--- src/rtl/serial_bit_feeder.sv ---
// Parallel-to-serial feeder for single-bit sequence detectors: accepts a word on
// load/ready and presents it one bit per clock with per-bit valid, last and hold.
module serial_bit_feeder #(
    parameter int   WIDTH     = 8,
    parameter bit   MSB_FIRST = 1'b1,
    parameter logic IDLE_BIT  = 1'b0
) (
    input  logic             clk,
    input  logic             reset,
    input  logic [WIDTH-1:0] data_in,
    input  logic             load,
    output logic             ready,
    input  logic             hold,
    output logic             ser_out,
    output logic             ser_valid,
    output logic             last
);
    localparam int CW = $clog2(WIDTH);

    typedef enum logic {IDLE, SHIFT} state_t;

    state_t           state, state_nxt;
    logic [WIDTH-1:0] sreg, sreg_shifted;
    logic [CW-1:0]    cnt;
    logic             head, at_last, advance, accept;

    assign at_last = (cnt == CW'(WIDTH - 1));
    assign advance = (state == SHIFT) && !hold;
    assign accept  = load && ready;

    // Head bit and its successor depend only on the chosen bit order.
    generate
        if (MSB_FIRST) begin : g_msb
            assign head         = sreg[WIDTH-1];
            assign sreg_shifted = {sreg[WIDTH-2:0], 1'b0};
        end else begin : g_lsb
            assign head         = sreg[0];
            assign sreg_shifted = {1'b0, sreg[WIDTH-1:1]};
        end
    endgenerate

    always_ff @(posedge clk or negedge reset) begin
        if (!reset) state <= IDLE;
        else        state <= state_nxt;
    end

    always_comb begin
        state_nxt = state;
        case (state)
            IDLE:    if (accept) state_nxt = SHIFT;
            SHIFT:   if (advance && at_last && !accept) state_nxt = IDLE;
            default: state_nxt = IDLE;
        endcase
    end

    // Hold masks valid/last/ready but keeps the current bit on the line.
    always_comb begin
        ready     = 1'b1;
        ser_out   = IDLE_BIT;
        ser_valid = 1'b0;
        last      = 1'b0;
        if (state == SHIFT) begin
            ser_out   = head;
            ser_valid = !hold;
            last      = !hold && at_last;
            ready     = !hold && at_last;
        end
    end

    always_ff @(posedge clk or negedge reset) begin
        if (!reset) begin
            sreg <= '0;
            cnt  <= '0;
        end else if (accept) begin
            sreg <= data_in;
            cnt  <= '0;
        end else if (advance) begin
            sreg <= sreg_shifted;
            cnt  <= at_last ? '0 : cnt + 1'b1;
        end
    end

endmodule

--- config.mk ---
export PLATFORM = asap7
export DESIGN_NAME = serial_bit_feeder
export DESIGN_NICKNAME = d
export VERILOG_FILES = /design/src/rtl/serial_bit_feeder.sv
export SDC_FILE = /design/constraint.sdc
export NUM_CORES = 1
export LEC_CHECK = 0
export BUFFER_PORTS_ARGS = -buffer_cell BUFx4_ASAP7_75t_R
export CAP_MARGIN = 20
export CORE_MARGIN = 1
export CORE_UTILIZATION = 54
export CORNER = BC
export CTS_BUF_LIST = BUFx16f_ASAP7_75t_R
export DETAILED_ROUTE_END_ITERATION = 12
export PLACE_DENSITY = 0.89
export SKIP_LAST_GASP = 1
export SLEW_MARGIN = 0
export SYNTH_ARGS = -nofsm -noshare
export SYNTH_HDL_FRONTEND = slang
export SYNTH_SLANG_ARGS = --single-unit
--- constraint.sdc ---
# times in ps, capacitances in fF
create_clock -name clk -period 190 [get_ports clk]
set_input_delay 19 -clock clk [delete_from_list [all_inputs] [get_ports clk]]
set_output_delay 19 -clock clk [all_outputs]
set_load 0.5 [all_outputs]
### Yosys cells after proc, flatten, opt, wreduce, memory -nomap -nowiden

Cells that the tools add are included.

| word-level totals | value |
|---|---|
| input port bits | 12 |
| register bits | 12 |
| word-level logic and storage cells | 26 |
| output and inout bits | 4 |

| operators by class | value |
|---|---|
| reductions and logical operators | 8 |
| bitwise logic cells | 1 |
| equality and inequality tests | 1 |
| add/subtract/negate cells | 1 |
| muxes and demuxes | 12 |

Operators with widths:

| cell | number |
|---|---|
| 8-bit two-way mux | 2 |
| 3-bit two-way mux | 3 |
| 1-bit two-way mux | 6 |
| 1-bit logical AND | 5 |
| 3-bit by 1-bit adder with 3-bit output, second input constant | 1 |
| 3-bit equality test, second input constant | 1 |
| 1-bit logical NOT | 2 |
| 1-bit case mux with 2 select lines | 1 |
| 2-bit nonzero test | 1 |
| 1-bit inverter | 1 |

### Depth between registers and ports, before layout

| depth | value |
|---|---|
| depth after elaboration | 8 |
| depth in mapped cells | 4 |
| gate-level depth less buffers | 3 |

### Least setup slack after synthesis

OpenSTA, ideal clock, no wires.

| timing path | value |
|---|---|
| path type | flip-flop to flip-flop |
| start point | register state |
| end point | register cnt[1] |
| path buffers | 1 |
| period minus slack after synthesis | 142.9 ps |
| stages on the path, launching flop included | 5 |
| arrival | 128.1 ps |
| data required time | 175.2 ps |
| slack | 47.1 ps |
| library setup time | 14.8 ps |
| path through | DFFASRHQNx1 BUFx3 OR3x1 NAND2x1 AND3x2 |

| between the ends | value |
|---|---|
| longest elaborated chain between the ends | 3 |
| elaborated cells between the ends (all ways) | 5 |
| those cells by class | mux (2); reduce/logical (3) |

Ends and longest elaborated chain:

| what | RTL line | source |
|---|---|---|
| from (decl) | 22 | `state_t state, state_nxt;` |
| from (signal assigned) | 44 | `else state <= state_nxt;` |
| 1-bit two-way mux | 62 | `if (state == SHIFT) begin` |
| 1-bit logical AND | 29 | `assign accept = load && ready;` |
| 3-bit two-way mux / 2-bit nonzero test (equally long branches) | -- |  |
| to (signal assigned) | 79 | `cnt <= at_last ? '0 : cnt + 1'b1;` |
| to (decl) | 24 | `logic [CW-1:0] cnt;` |

Several ways; a longest one is shown, not always the timed one.
A chain may end at the register's enable or synchronous reset.

### Worst setup path after layout

| timing path | value |
|---|---|
| start point | register cnt[0] |
| end point | output ready |

| between the ends | value |
|---|---|
| longest elaborated chain between the ends | 3 |

Ends and longest elaborated chain:

| what | RTL line | source |
|---|---|---|
| 3-bit equality test | 27 | `assign at_last = (cnt == CW'(WIDTH - 1));` |
| 1-bit logical AND | 66 | `ready = !hold && at_last;` |
| 1-bit two-way mux | 62 |  |
| to (decl) | 12 | `output logic ready,` |

Every way passes these cells.

==> flow_metrics.env <==
export IMPL_power_leakage_uw=0.00744
export IMPL_synth_cell_area_um2=10.5
export IMPL_final_setup_tns_ps=0
export IMPL_setup_violations=0
export IMPL_end_kind="output pin"
export IMPL_hold_path_class="in -> async"
export IMPL_dp_cells=123
export IMPL_cts_root_buf="BUFx16f"
export IMPL_first_iter_violations=5
export IMPL_cts_tree="done"
export IMPL_grt_max_degree=13
export IMPL_die_height_um=6.41
export IMPL_synthDistinctLibCells=22
export IMPL_grt_pass1_vias=755
export IMPL_ctsHoldBuffers=1
export IMPL_drv_slew=0
export IMPL_clkSinkCount=12
export IMPL_ir_drop_v=0.0107
export IMPL_multi_input_area_um2=5.32
export IMPL_numCtsBuffers=3
export IMPL_num_vias=729
export IMPL_status="completed"
export IMPL_worstMarginPinSlew_ps=86.6
export IMPL_synth_area_per_cell_um2=0.159
export IMPL_synth_seq_cells=12
export IMPL_path_max_fanout=10
export IMPL_die_area_um2=41.1
export IMPL_fin_crit_ps=181
export IMPL_initial_core_util_pct=55.6
export IMPL_layoutNonFillerInstCount=127
export IMPL_cap_violations=0
export IMPL_whs_ps=6.97
export IMPL_cts_setup_buffers=0
export IMPL_wirelength_um=188
export IMPL_grt_remaining_overflow=0
export IMPL_seq_area_um2=4.55
export IMPL_crit_required_ps=171
export IMPL_gp_congestion=0.481
export IMPL_clock_latency_ps=27
export IMPL_synth_seq_area_share_pct=43.3
export IMPL_crit_family="flip-flops"
export IMPL_nNetsFinal=109
export IMPL_crit_chain="OR4x1, BUFx3, NAND2x1, BUFx4"
export IMPL_post_route_util_pct=75.9
export IMPL_diodes=0
export IMPL_grt_use_total_pct=6.52
export IMPL_drt_pass1_iter_count=2
export IMPL_core_um2=18.9
export IMPL_cp_slowest_cell="DFFASRHQNx1"
export IMPL_place_hpwl_um=141
export IMPL_layout_common_cells="15 x BUFx4, 12 x DFFASRHQNx1, 12 x TIEHIx1"
export IMPL_crit_arrival_ps=162
export IMPL_finalHoldViolations=0
export IMPL_ant_nets=0
export IMPL_critPathLaunchType="register"
export IMPL_critical_path_buf_inv_count=2
export IMPL_die_w_um=6.41
export IMPL_cts_resized=0
export IMPL_max_clock_freq_mhz=5540
export IMPL_drcViolationCount=0
export IMPL_timing_worst_setup_path_type="reg -> out"
export IMPL_cpPeakStageDelay_ps=49
export IMPL_fin_crit_sh_pct=95.1
export IMPL_final_common_cell="BUFx4"
export IMPL_pwr_density_cell_nw_per_um2=40700
export IMPL_skew_ps=0.901
export IMPL_rsz0062_at_grt="no"
export IMPL_htree_levels=1
export IMPL_fillers=85
export IMPL_slew_headroom_pct=72.9
export IMPL_io_pins=16
export IMPL_synth_cells=66
export IMPL_synth_warnings=1
export IMPL_post_drt_wl_per_cell_um=1.48
export IMPL_cts_path_max_buffers=2
export IMPL_layout_drive_gt1_share_pct=37.9
export IMPL_core_rowCount=16
export IMPL_grt_first_pass_wirelength_um=335
export IMPL_path_clk_slew_ps=6
export IMPL_place_port_buffers=15
export IMPL_viasPerCell=5.74
export IMPL_syn_to_final_growth_pct=36.7
-- metal layers --
metal | vias to the layer above | wire length (µm) | track usage [%]
M1 | 284 | - | -
M2 | 386 | 66 | 13.1
M3 | 49 | 92 | 12.8
M4 | 10 | 21 | 3.13
M5 | 0 | 8 | 3.00
M6 | 0 | 0 | 0
M7 | - | 0 | 0
-- power breakdown --
group          switching, µW  total (µW)  internal, µW
clock network           41.4         185           144
logic                   87.9         208           120
registers               31.2         191           160
total                    160         584           423
-- final timing paths --
kind / start / endpoint / slack (ps) / depth (start not counted)
worst max-delay path: cnt[0]$_DFFE_PN0P_ / ready / 9 / 4
worst min-delay path: reset / sreg[7]$_DFFE_PN0P_ / 7 / 2
worst max register to register: cnt[0]$_DFFE_PN0P_ / cnt[2]$_DFFE_PN0P_ / 29 / 3
worst min register to register: sreg[4]$_DFFE_PN0P_ / sreg[5]$_DFFE_PN0P_ / 50 / 2
max in group asynchronous: reset / sreg[3]$_DFFE_PN0P_ / 173 / 2
min in group clk: load / state$_DFF_PN0_ / 10 / 2
-- registers in the layout (all words and copies together), names as in the netlist --
signal,flops
state,1
cnt,3
sreg,8
-- stage by stage --
| stage | total power, µW | setup WS (ps) | cell area [µm²] |
|---|---|---|---|
| finish | 584 | 9.35 | 14.3 |
| global route | 602 | 3.63 | 14.3 |
| CTS | 587 | 8.94 | 14.3 |
| detailed placement | 399 | 29.9 | 13.3 |
| global placement | 395 | 31.1 | 13.3 |
| floorplan | 358 | 47.1 | 11.0 |
-- Yosys cell counts --
library cell | n | area share [%]
AND2x4 | 1 | 1.4
AND3x1 | 1 | 0.83
AND3x2 | 1 | 0.97
AO21x1 | 9 | 7.5
AOI211x1 | 8 | 13
AOI21x1 | 8 | 8.9
BUFx2 | 1 | 0.69
BUFx3 | 3 | 2.5
BUFx6f | 1 | 1.4
DFFASRHQNx1 | 12 | 43
INVx1 | 1 | 0.42
INVx2 | 1 | 0.56
NAND2x1 | 2 | 1.7
NOR2x1 | 2 | 1.7
NOR2x2 | 1 | 1.4
OA21x2 | 7 | 6.8
OAI21x1 | 1 | 1.1
OR2x2 | 1 | 0.83
OR3x1 | 1 | 0.83
OR4x1 | 2 | 1.9
TIEHIx1 | 1 | 0.42
XOR2x2 | 1 | 1.5
-- cells by family after synthesis --
family	count (synthesis)	share of synthesized area, %
flip-flops	12	43.3
XOR/XNOR	1	1.53
AO/OA/AOI/OAI	33	37.6
buffers and inverters	7	5.56
other	1	0.417
AND/OR/NAND/NOR	12	11.5
-- layout make-up --
cell class	count	area share (%)
multi-input combinational	46	37.1
sequential	12	31.7
timing repair buffer	20	13.6
clock buffer	3	6.71
tap	32	6.50
tie	12	3.66
inverter	2	0.711
-- worst register-to-register path: stages, from the launching register on --
cell and delay (ps):
DFFASRHQNx1 49, OR4x1 32, AO21x1 47, AND2x4 29
No activity file was read; power rests on OpenSTA's default activity.
